## src/rtl/mem_resp_pkg.sv

```systemverilog
// Shared types and constants for the memory request responder.
// Holds the FSM state encoding, the grant encoding and the timeout load word.
package mem_resp_pkg;

    localparam int WORD_W_DEFAULT = 32;

    // Load word returned when the RAM never answers.
    localparam logic [31:0] BAD_WORD = 32'hBAD1_BAD1;

    typedef enum logic [1:0] {
        IDLE = 2'd0,
        IACC = 2'd1,
        DACC = 2'd2,
        RESP = 2'd3
    } state_t;

    typedef enum logic {
        GRANT_I = 1'b0,
        GRANT_D = 1'b1
    } grant_t;

endpackage

```

## src/rtl/mem_wait_timer.sv

```systemverilog
// Wait-cycle counter for a RAM access.
// Flags terminal count once TIMEOUT-1 cycles have been counted.
module mem_wait_timer #(
    parameter int TIMEOUT = 64
) (
    input  logic clk,
    input  logic srst,
    input  logic i_clear,
    input  logic i_inc,
    output logic o_tc
);

    localparam int CNT_W = $clog2(TIMEOUT);
    localparam logic [CNT_W-1:0] TC_VAL = CNT_W'(TIMEOUT - 1);

    logic [CNT_W-1:0] r_count;

    always_ff @(posedge clk) begin
        if (srst) begin
            r_count <= '0;
        end else if (i_clear) begin
            r_count <= '0;
        end else if (i_inc) begin
            r_count <= r_count + 1'b1;
        end
    end

    assign o_tc = (r_count == TC_VAL);

endmodule

```

## src/rtl/mem_request_responder.sv

```systemverilog
// Memory-side endpoint: arbitrates instruction/data requests onto one RAM port,
// waits for ram_ready (with a timeout watchdog) and returns a one-cycle hit.
module mem_request_responder
    import mem_resp_pkg::*;
#(
    parameter int WORD_W  = WORD_W_DEFAULT,
    parameter int TIMEOUT = 64
) (
    input  logic              CLK,
    input  logic              RST,
    input  logic              imemREN,
    input  logic [WORD_W-1:0] imemaddr,
    input  logic              dmemREN,
    input  logic              dmemWEN,
    input  logic [WORD_W-1:0] dmemaddr,
    input  logic [WORD_W-1:0] dmemstore,
    output logic              ihit,
    output logic              dhit,
    output logic [WORD_W-1:0] imemload,
    output logic [WORD_W-1:0] dmemload,
    output logic              ramREN,
    output logic              ramWEN,
    output logic [WORD_W-1:0] ramaddr,
    output logic [WORD_W-1:0] ramstore,
    input  logic [WORD_W-1:0] ramload,
    input  logic              ram_ready,
    output logic              err
);

    localparam logic [WORD_W-1:0] BAD_LOAD = WORD_W'(BAD_WORD);

    state_t            r_state, r_state_next;
    grant_t            r_grant, r_grant_next;
    grant_t            r_last, r_last_next;
    logic [WORD_W-1:0] r_addr, r_addr_next;
    logic [WORD_W-1:0] r_store, r_store_next;
    logic [WORD_W-1:0] r_data, r_data_next;
    logic              r_write, r_write_next;
    logic              r_err, r_err_next;

    logic w_d_pend;
    logic w_tc;
    logic w_clear;
    logic w_inc;
    logic w_resp_i;
    logic w_resp_d;

    mem_wait_timer #(
        .TIMEOUT (TIMEOUT)
    ) u_timer (
        .clk     (CLK),
        .srst    (RST),
        .i_clear (w_clear),
        .i_inc   (w_inc),
        .o_tc    (w_tc)
    );

    always_ff @(posedge CLK) begin
        if (RST) begin
            r_state <= IDLE;
            r_grant <= GRANT_I;
            r_last  <= GRANT_I;
            r_addr  <= '0;
            r_store <= '0;
            r_data  <= '0;
            r_write <= 1'b0;
            r_err   <= 1'b0;
        end else begin
            r_state <= r_state_next;
            r_grant <= r_grant_next;
            r_last  <= r_last_next;
            r_addr  <= r_addr_next;
            r_store <= r_store_next;
            r_data  <= r_data_next;
            r_write <= r_write_next;
            r_err   <= r_err_next;
        end
    end

    assign w_d_pend = dmemREN | dmemWEN;

    always_comb begin
        r_state_next = r_state;
        r_grant_next = r_grant;
        r_last_next  = r_last;
        r_addr_next  = r_addr;
        r_store_next = r_store;
        r_data_next  = r_data;
        r_write_next = r_write;
        r_err_next   = r_err;
        w_clear      = 1'b1;
        w_inc        = 1'b0;

        unique case (r_state)
            IDLE: begin
                // On a tie the side that was not served last time wins.
                if (imemREN && (!w_d_pend || r_last == GRANT_D)) begin
                    r_grant_next = GRANT_I;
                    r_addr_next  = imemaddr;
                    r_write_next = 1'b0;
                    r_state_next = IACC;
                end else if (w_d_pend) begin
                    r_grant_next = GRANT_D;
                    r_addr_next  = dmemaddr;
                    r_store_next = dmemstore;
                    r_write_next = dmemWEN;
                    r_err_next   = r_err | (dmemREN & dmemWEN);
                    r_state_next = DACC;
                end
            end
            IACC, DACC: begin
                w_clear = 1'b0;
                if (ram_ready) begin
                    r_data_next  = ramload;
                    r_state_next = RESP;
                end else if (w_tc) begin
                    r_data_next  = BAD_LOAD;
                    r_err_next   = 1'b1;
                    r_state_next = RESP;
                end else begin
                    w_inc = 1'b1;
                end
            end
            RESP: begin
                r_last_next  = r_grant;
                r_state_next = IDLE;
            end
            default: r_state_next = IDLE;
        endcase
    end

    // A hit is only returned if the requester is still asking for it.
    assign w_resp_i = (r_state == RESP) && (r_grant == GRANT_I);
    assign w_resp_d = (r_state == RESP) && (r_grant == GRANT_D);

    assign ihit     = w_resp_i && imemREN;
    assign dhit     = w_resp_d && w_d_pend;
    assign imemload = w_resp_i ? r_data : '0;
    assign dmemload = (w_resp_d && !r_write) ? r_data : '0;

    assign ramREN   = (r_state == IACC) || ((r_state == DACC) && !r_write);
    assign ramWEN   = (r_state == DACC) && r_write;
    assign ramaddr  = r_addr;
    assign ramstore = r_store;
    assign err      = r_err;

endmodule

```

## config.mk

```make
export PLATFORM = asap7
export DESIGN_NAME = mem_request_responder
export DESIGN_NICKNAME = d
export VERILOG_FILES = /design/src/rtl/mem_resp_pkg.sv /design/src/rtl/mem_wait_timer.sv /design/src/rtl/mem_request_responder.sv
export SDC_FILE = /design/constraint.sdc
export NUM_CORES = 1
export LEC_CHECK = 0
export ABC_AREA = 0
export BUFFER_PORTS_ARGS = -buffer_cell BUFx2_ASAP7_75t_R
export CAP_MARGIN = 10
export CELL_PAD_IN_SITES_DETAIL_PLACEMENT = 1
export CELL_PAD_IN_SITES_GLOBAL_PLACEMENT = 2
export CORE_MARGIN = 2
export CORE_UTILIZATION = 31
export CORNER = BC
export DETAILED_ROUTE_END_ITERATION = 6
export HOLD_SLACK_MARGIN = 3.0
export PLACE_DENSITY_LB_ADDON = 0.1
export SETUP_SLACK_MARGIN = 40.0
export SYNTH_ARGS = -nofsm -noshare
export SYNTH_HDL_FRONTEND = slang
export SYNTH_HIERARCHICAL = 1
export SYNTH_MINIMUM_KEEP_SIZE = 0
export SYNTH_SLANG_ARGS = --single-unit
```

## constraint.sdc

```tcl
# times in ps, capacitances in fF
create_clock -name CLK -period 560 [get_ports CLK]
set_clock_uncertainty 5 [all_clocks]
set_input_delay 112 -clock CLK [delete_from_list [all_inputs] [get_ports CLK]]
set_output_delay 112 -clock CLK [all_outputs]
set_load 2 [all_outputs]
```

# Word-level counts from Yosys, hierarchy flattened
# Cells that the tools add are included.
# word_totals
regBits	108
input_bits	134
out_inout_bits	133
word_cells	72
# classes
add_sub_neg	1
eq_ne	10
n_mux	23
bitwise_logic	6
reduce_logical	23
# op_table
op	count
two-way mux 32 bit	6
two-way mux 1 bit	11
logical AND 1 bit	8
two-way mux 2 bit	4
adder 6 x 1 -> 6 bit, second input constant	1
equality test 6 bit, second input constant	1
!= test 2 bit, second input constant	3
one-hot mux 2 bit (3 select lines)	1
AND reduction 2 bit	3
nonzero test 2 bit	3
AND reduction 5 bit	1
equality test 2 bit, second input constant	2
OR reduction 2 bit	2
!= test 3 x 2 -> 1 bit, second input constant	1
!= test 3 bit, second input constant	1
inverter 1 bit	3
AND reduction 3 bit	1
equality test 2 x 1 -> 1 bit, second input constant	1
zero test 1 bit	2
zero test 2 bit	1
logical OR 1 bit	2
!= test 2 x 1 -> 1 bit, second input constant	1
bitwise OR 1 bit	2
one-hot mux 1 bit (2 select lines)	1
AND 1 bit	1

# Depth between registers and ports, before layout
# Gate-level depths: netlist of run 1.
# logic_depth
ltp_word	6
ltp_mapped	9
depth_no_buf	8

# Cells and area by module
# The synthesis of run 1 kept the hierarchy.
# modules_own_cells
module	n_inst	cells_each	area_per_inst_um2	seq_area_each_um2
mem_request_responder	1	652	76.574	29.743
mem_wait_timer	1	38	5.030	1.750

# Worst setup path before layout of run 1
# OpenSTA, ideal clock, no wires.
# synth_timing
path_kind	input to output
start	in dmemREN
end	out dhit
arrival_ps	153.0
required_time_ps	443.0
slack_ps	290.0
stages	3
path_buffers	0
cell_sequence	NOR2x1 OR4x1 INVx1
# synth_via
elab_chain_cells	2
# synth_lines
element	line_no	source
start, declared	mem_request_responder.sv:13	input logic dmemREN,
bitwise OR 1 bit	mem_request_responder.sv:80	assign w_d_pend = dmemREN | dmemWEN;
logical AND 1 bit	mem_request_responder.sv:137	assign dhit = w_resp_d && w_d_pend;
end, declared	mem_request_responder.sv:18	output logic dhit,
# No other way between the ends.

# Worst setup path after layout of run 1
# layout_timing
start	reg r_state[1]
end	out imemload[21]
# layout_via
elab_chain_cells	3
# layout_lines
element	line_no	source
start, declared	mem_request_responder.sv:32	state_t r_state, r_state_next;
start signal, assigned	mem_request_responder.sv:69	r_state <= r_state_next;
equality test 2 bit	mem_request_responder.sv:133	assign w_resp_i = (r_state == RESP) && (r_grant == GRANT_I);
logical AND 1 bit	mem_request_responder.sv:133	
two-way mux 32 bit	mem_request_responder.sv:138	assign imemload = w_resp_i ? r_data : '0;
end, declared	mem_request_responder.sv:19	output logic [WORD_W-1:0] imemload,
# No other way between the ends.

==> results of run 1 <==
## layout make-up
type,instances,area share (%)
Sequential cell,108,30.72
Tap cell,118,3.357
Inverter,163,7.126
Clock buffer,10,1.323
Clock inverter,6,1.138
Timing Repair Buffer,271,19.40
Multi-Input combinational cell,362,36.94
## metal layers
layer	GRT usage, %	share of wire, %	vias to the layer above
M3	12.88	42	388
M6	0	0	0
M5	4.925	12	0
M7	0	0	-
M4	4.673	12	182
M2	12.91	34	3406
M1	-	-	2681
## through the flow
stage	hold slack, ps	worst slack (ps)	std cells	cell area [um2]	total power, mW
after floorplan	45.14	290.0	690	81.60	0.6036
after global placement	46.43	227.9	1022	99.99	0.6680
after detailed placement	46.28	225.1	1022	99.99	0.6716
after CTS	47.30	199.7	1038	102.5	0.8588
after global routing	49.06	189.6	1038	102.5	0.8809
final	47.39	201.5	1038	102.5	0.8496
## worst paths after layout
check,startpoint,endpoint,slack (ps)
hold / removal,ramaddr[16],ramaddr[16],47
hold reg to reg,ramaddr[16],ramaddr[16],47
setup reg to reg,r_state[0],r_data[8],305
setup / recovery,r_state[1],imemload[21],201
## cell families (layout without fill, tap and decap cells)
group | count (synthesis) | count (layout) | synth area share (%)
compound gates | 150 | 150 | 22.17
xor+xnor | 1 | 1 | 0.1965
buf+inv | 220 | 450 | 15.01
flops | 108 | 108 | 38.59
simple gates | 211 | 211 | 24.03
## flip-flops by register name, indices dropped and copies added, names as in the netlist
name / count
err: 1
r_state: 2
ramstore: 32
r_data: 32
r_grant: 1
u_timer/r_count: 6
r_write: 1
ramaddr: 32
r_last: 1
## where the power goes
| part | internal (mW) | switching [mW] | leakage, nW |
|---|---|---|---|
| logic | 0.131 | 0.139 | 39.1 |
| registers | 0.356 | 0.0303 | 17.4 |
| clock network | 0.0746 | 0.119 | 1.76 |
| total | 0.562 | 0.288 | 58.3 |
## cell usage after synthesis (2+ instances only)
cell      count  share of area, %
AND2x4       14               2.5
NAND2x1      36               3.9
BUFx3        12               1.3
AO21x1        2              0.21
OA21x2        6              0.75
OR2x2         2              0.21
BUFx2        36               3.2
INVx2        11              0.79
OA211x2      66               9.4
OR4x2         2              0.29
BUFx6f        8               1.4
INVx1       152               8.1
AO31x2        2              0.57
AO221x1      18               3.2
AND2x2        5              0.54
DFFHQNx1    108                39
OR3x1        35               3.8
AND3x1       38               4.1
AOI21x1      33               4.7
NOR2x1       70               7.5
OR4x1         2              0.25
OR5x1         2              0.29
OAI21x1       7               1.0
AO32x1       15               2.1
## worst register-to-register path: cells and delay by family, from the launching register on
kind,cells,stage delay (ps)
and+or+nand+nor,1,15
DFF,1,67
xor gates and xnor gates,1,56
AOI/OAI and AO/OA,2,113
==> out/qor_table.md, run 1 <==
| Quantity | Value |
| --- | --- |
| Run status | finished clean |
| Die area | 409.0 um2 |
| Total clock buffers created by CTS | 9 |
| Initial Utilization | 31.73% |
| Detailed-routing wirelength on M2 | 831 um |
| Hold path depth | 2 |
| DRC violation total after the first TritonRoute iteration | 184 |
| Post CTS Setup Buffer Count | 0 |
| Layout net count | 1049 |
| Clock tree from TritonCTS | done |
| Max-cap violations | 0 |
| Power Dens Cells | 8288 mW/mm2 |
| Transition time of the tightest slew-check pin | 216.4 ps |
| Crit path DAT | 242 ps |
| Number of endpoints with negative hold slack in the final report | 0 |
| Total wire length after detailed routing | 2.476 mm |
| Post-DRT Antenna Nets | 0 |
| Synthesized area | 81.60 um2 |
| Clock latency on the worst-skew pair | 52 ps |
| Total Routing Usage GR | 7.114% |
| Largest incremental delay on the critical path | 64 ps |
| Fraction of registers with async set or reset after synthesis | 0% |
| Tightest slew margin relative to the limit | 32.39% |
| CP cell instances | OR3x1, BUFx3, NOR2x1, BUFx2 |
| Class of the most critical hold timing path | register to register |
| Floorplan Core Area | 257.2 um2 |
| Seq. cell area | 31.49 um2 |
| Setup-failing EPs final | 0 |
| Number of vias after detailed routing | 6657 |
| Footprint of the multi-input gates | 37.86 um2 |
| Average wire length per cell after detail routing | 2.385 um |
| Hold-fix buffer count after cts | 0 |
| FMAX | 2789 MHz |
| Number of iterations in the first detailed-routing pass | 4 |
| Sum of M4 wire segment lengths after detailed routing | 304 um |
| Top delay family on crit path | flip-flops |
| Count of antenna diodes in the layout | 0 |
| Clk Tree Root Cell | BUFx4 |
| GRT Residual Overflow | 0 |
| Highest-count cells in the layout ignoring fill and taps | BUFx2, INVx1, DFFHQNx1, NOR2x1, OA211x2 |
| Critical path start-end classification | register to primary output |
| Setup repair after global routing missed its margin | false |
| Filler cells | 1706 |
| Remaining DRCs | 0 |
| Unique masters post-synth | 32 |
| Avg Inst Size Synth | 0.1183 um2 |
| Required time of the critical path | 443 ps |
| Critical path launch point type | register |
| I/O pin count | 267 |
| Post-route minimum period | 358.5 ps |
| Number of sinks handled by clock tree synthesis | 108 |
| Count of state elements after synthesis | 108 |
| Number of global-route vias before repair | 6708 |
| Synthesized net count | 824 |
| Fraction of layout cells with a size suffix above 1 | 43.48% |
| Post-detailed-placement half-perimeter wirelength | 1.936 mm |
| Largest fanout of any net on the critical path | 32 |
| Primary FF master, synth | DFFHQNx1 |
| Count of cells along the worst register-to-register path | 4 |
| Ratio of final minimum period to clock period | 64.02% |
| Synth warn | 33 |
| Die boundary width | 20.22 um |
| Clock-pin slew of the registers on the worst-case setup and hold paths | 25 ps |
| Number of buffers added on ports | 266 |
| Number of cells produced by synthesis | 690 |
| Sum of M3 wire segment lengths after detailed routing | 1.044 mm |
| Final Util | 39.86% |
| Critical path's slowest cell | DFFHQNx1 |
| Total leakage power | 58.33 nW |
| Routability Congestion | 0.5432 |
| Site row count | 59 |
| Buf+Inv Stages, Crit Path | 2 |
| Leading cell type in the layout, fill and taps excluded | BUFx2 |
| Area grow syn2layout | 25.62% |
| Height of the die | 20.22 um |
| First-pass GRT wire length | 3.702 mm |
| CTS Buffer Depth | 2 |
| Slew Limit Fails | 0 |
| Cts repair resizes | 0 |
| Number of cells on the critical path | 4 |
| Largest net degree at the start of global routing | 83 |
| Worst vdd ir | 1.936 mV |
| Number of H-tree levels | 3 |
| Portion of the post-synthesis area used by sequential elements | 38.59% |
| Capturing element type of the critical path | primary output |
| Total negative slack | 0 ps |
| Via-to-Cell Ratio | 6.413 |
(Power assumes the default switching activity.)
==> run 2: changes to the inputs <==
Settings changed: CORE_UTILIZATION 31 to 29.
Clock period 560 ps to 355 ps, I/O delays scaled along.
==> out/qor_table.md, run 2 (synthesized netlist as in run 1, its figures left out) <==
| Quantity | Value |
| --- | --- |
| Highest-count cells in the layout ignoring fill and taps | BUFx2, INVx1, DFFHQNx1, NOR2x1, OA211x2 |
| Number of iterations in the first detailed-routing pass | 4 |
| Class of the most critical hold timing path | input port to register |
| Clock latency on the worst-skew pair | 51 ps |
| Final Util | 37.60% |
| Area of all placed cells without fillers | 103.3 um2 |
| Post-DRT Antenna Nets | 0 |
| Filler cells | 1810 |
| Crit path setup slack, layout | 47.16 ps |
| Transition time of the tightest slew-check pin | 142.1 ps |
| Die area | 431.6 um2 |
| Total negative slack | 0 ps |
| DRC violation total after the first TritonRoute iteration | 180 |
| Largest fanout of any net on the critical path | 26 |
| Average wire length per cell after detail routing | 2.459 um |
| Slew Limit Fails | 0 |
| Capturing element type of the critical path | primary output |
| Worst setup slack after placement | 77.85 ps |
| Crit path DAT | 232 ps |
| Floorplan Core Area | 274.8 um2 |
| Worst vdd ir | 3.687 mV |
| Post-route minimum period | 307.8 ps |
| FMAX | 3248 MHz |
| Die boundary width | 20.77 um |
| Layout net count | 1065 |
| Total Routing Usage GR | 7.085% |
| Critical path start-end classification | register to primary output |
| GRT Residual Overflow | 0 |
| Number of endpoints with negative hold slack in the final report | 0 |
| Area grow syn2layout | 26.64% |
| Number of global-route vias before repair | 6873 |
| Via-to-Cell Ratio | 6.348 |
| Clock tree from TritonCTS | done |
| Power, Total | 1.290 mW |
| Count of antenna diodes in the layout | 0 |
| Setup repair after global routing missed its margin | false |
| Post-detailed-placement half-perimeter wirelength | 2.091 mm |
| Largest net degree at the start of global routing | 68 |
| Footprint of the multi-input gates | 37.88 um2 |
| Seq. cell area | 31.52 um2 |
| Site row count | 61 |
| Ratio of final minimum period to clock period | 86.71% |
| Number of H-tree levels | 3 |
| Number of vias after detailed routing | 6716 |
| Tightest slew margin relative to the limit | 55.60% |
| I/O pin count | 267 |
| First-pass GRT wire length | 3.845 mm |
| Critical path's slowest cell | DFFHQNx2 |
| Total wire length after detailed routing | 2.602 mm |
| Remaining DRCs | 0 |
| Critical path launch point type | register |
| Clk Tree Root Cell | BUFx4 |
| CP cell instances | OR4x2, BUFx6f, NOR2x1, BUFx2 |
| Placement Cell Area | 100.9 um2 |
| Routability Congestion | 0.5463 |
| Total clock buffers created by CTS | 9 |
| Required time of the critical path | 279 ps |
| CTS Buffer Depth | 2 |
| Leading cell type in the layout, fill and taps excluded | BUFx2 |
| Total leakage power | 59.76 nW |
| Fraction of layout cells with a size suffix above 1 | 44.76% |
| Run status | finished clean |
| Initial Utilization | 29.69% |
| Number of sinks handled by clock tree synthesis | 108 |
| Setup-failing EPs final | 0 |
| Largest incremental delay on the critical path | 55 ps |
| Max-cap violations | 0 |
| Height of the die | 20.77 um |
| Number of buffers added on ports | 266 |
| Power Dens Cells | 12480 mW/mm2 |
| Clock-pin slew of the registers on the worst-case setup and hold paths | 24 ps |
==> run 2: worst max-delay path, delay by kind of cell, from the launching register on <==
family                 cells  cell delay, ps
DFF                        1              55
buffers and inverters      2              44
and+or+nand+nor            2              61
==> run 2: repair_timing <==
| action | 4_1_cts | 5_1_grt |
|---|---|---|
| setup buffers | 0 | 9 |
| setup endpoints to repair | 26 | 25 |
| gates resized for setup | 3 | 0 |
| hold buffers | 0 | 0 |
==> run 2: per-stage QoR <==
step	hold WS [ps]	cells
global route	27.23	1058
floorplan	45.14	690
CTS	29.29	1049
finish	32.02	1058
global placement	46.37	1033
detailed placement	46.31	1033
==> run 2: final cells by class <==
type	instances	share of cell area, %
clock inverter	4	0.4091
tap	122	3.442
inverter	163	7.068
timing repair buffer	287	20.82
sequential	108	30.50
multi-input combinational	362	36.65
clock buffer	12	1.100
==> run 2: worst paths after layout <==
check          startpoint  cells after the start  slack (ps)     endpoint
max            r_state[1]                      4          47  dmemload[7]
min          dmemstore[8]                      2          32  ramstore[8]
max reg2reg    r_state[0]                      6          98    r_data[8]
min reg2reg   ramaddr[25]                      2          47  ramaddr[25]
==> run 2: per-layer routing <==
layer	GRT usage [%]	vias to the layer above	wire [um]
M2	13.31	3413	913
M7	0	-	0
M4	4.280	182	303
M6	0	6	0
M3	12.34	396	1067
M5	5.491	6	317
M1	-	2713	-
==> run 2: report_power, final <==
group          leakage, nW  switching [mW]  internal [mW]  total, mW
logic                 41.1           0.225          0.211      0.435
clock network         1.16           0.164         0.0818      0.246
registers             17.5          0.0466          0.562      0.608
total                 59.8           0.436          0.854       1.29
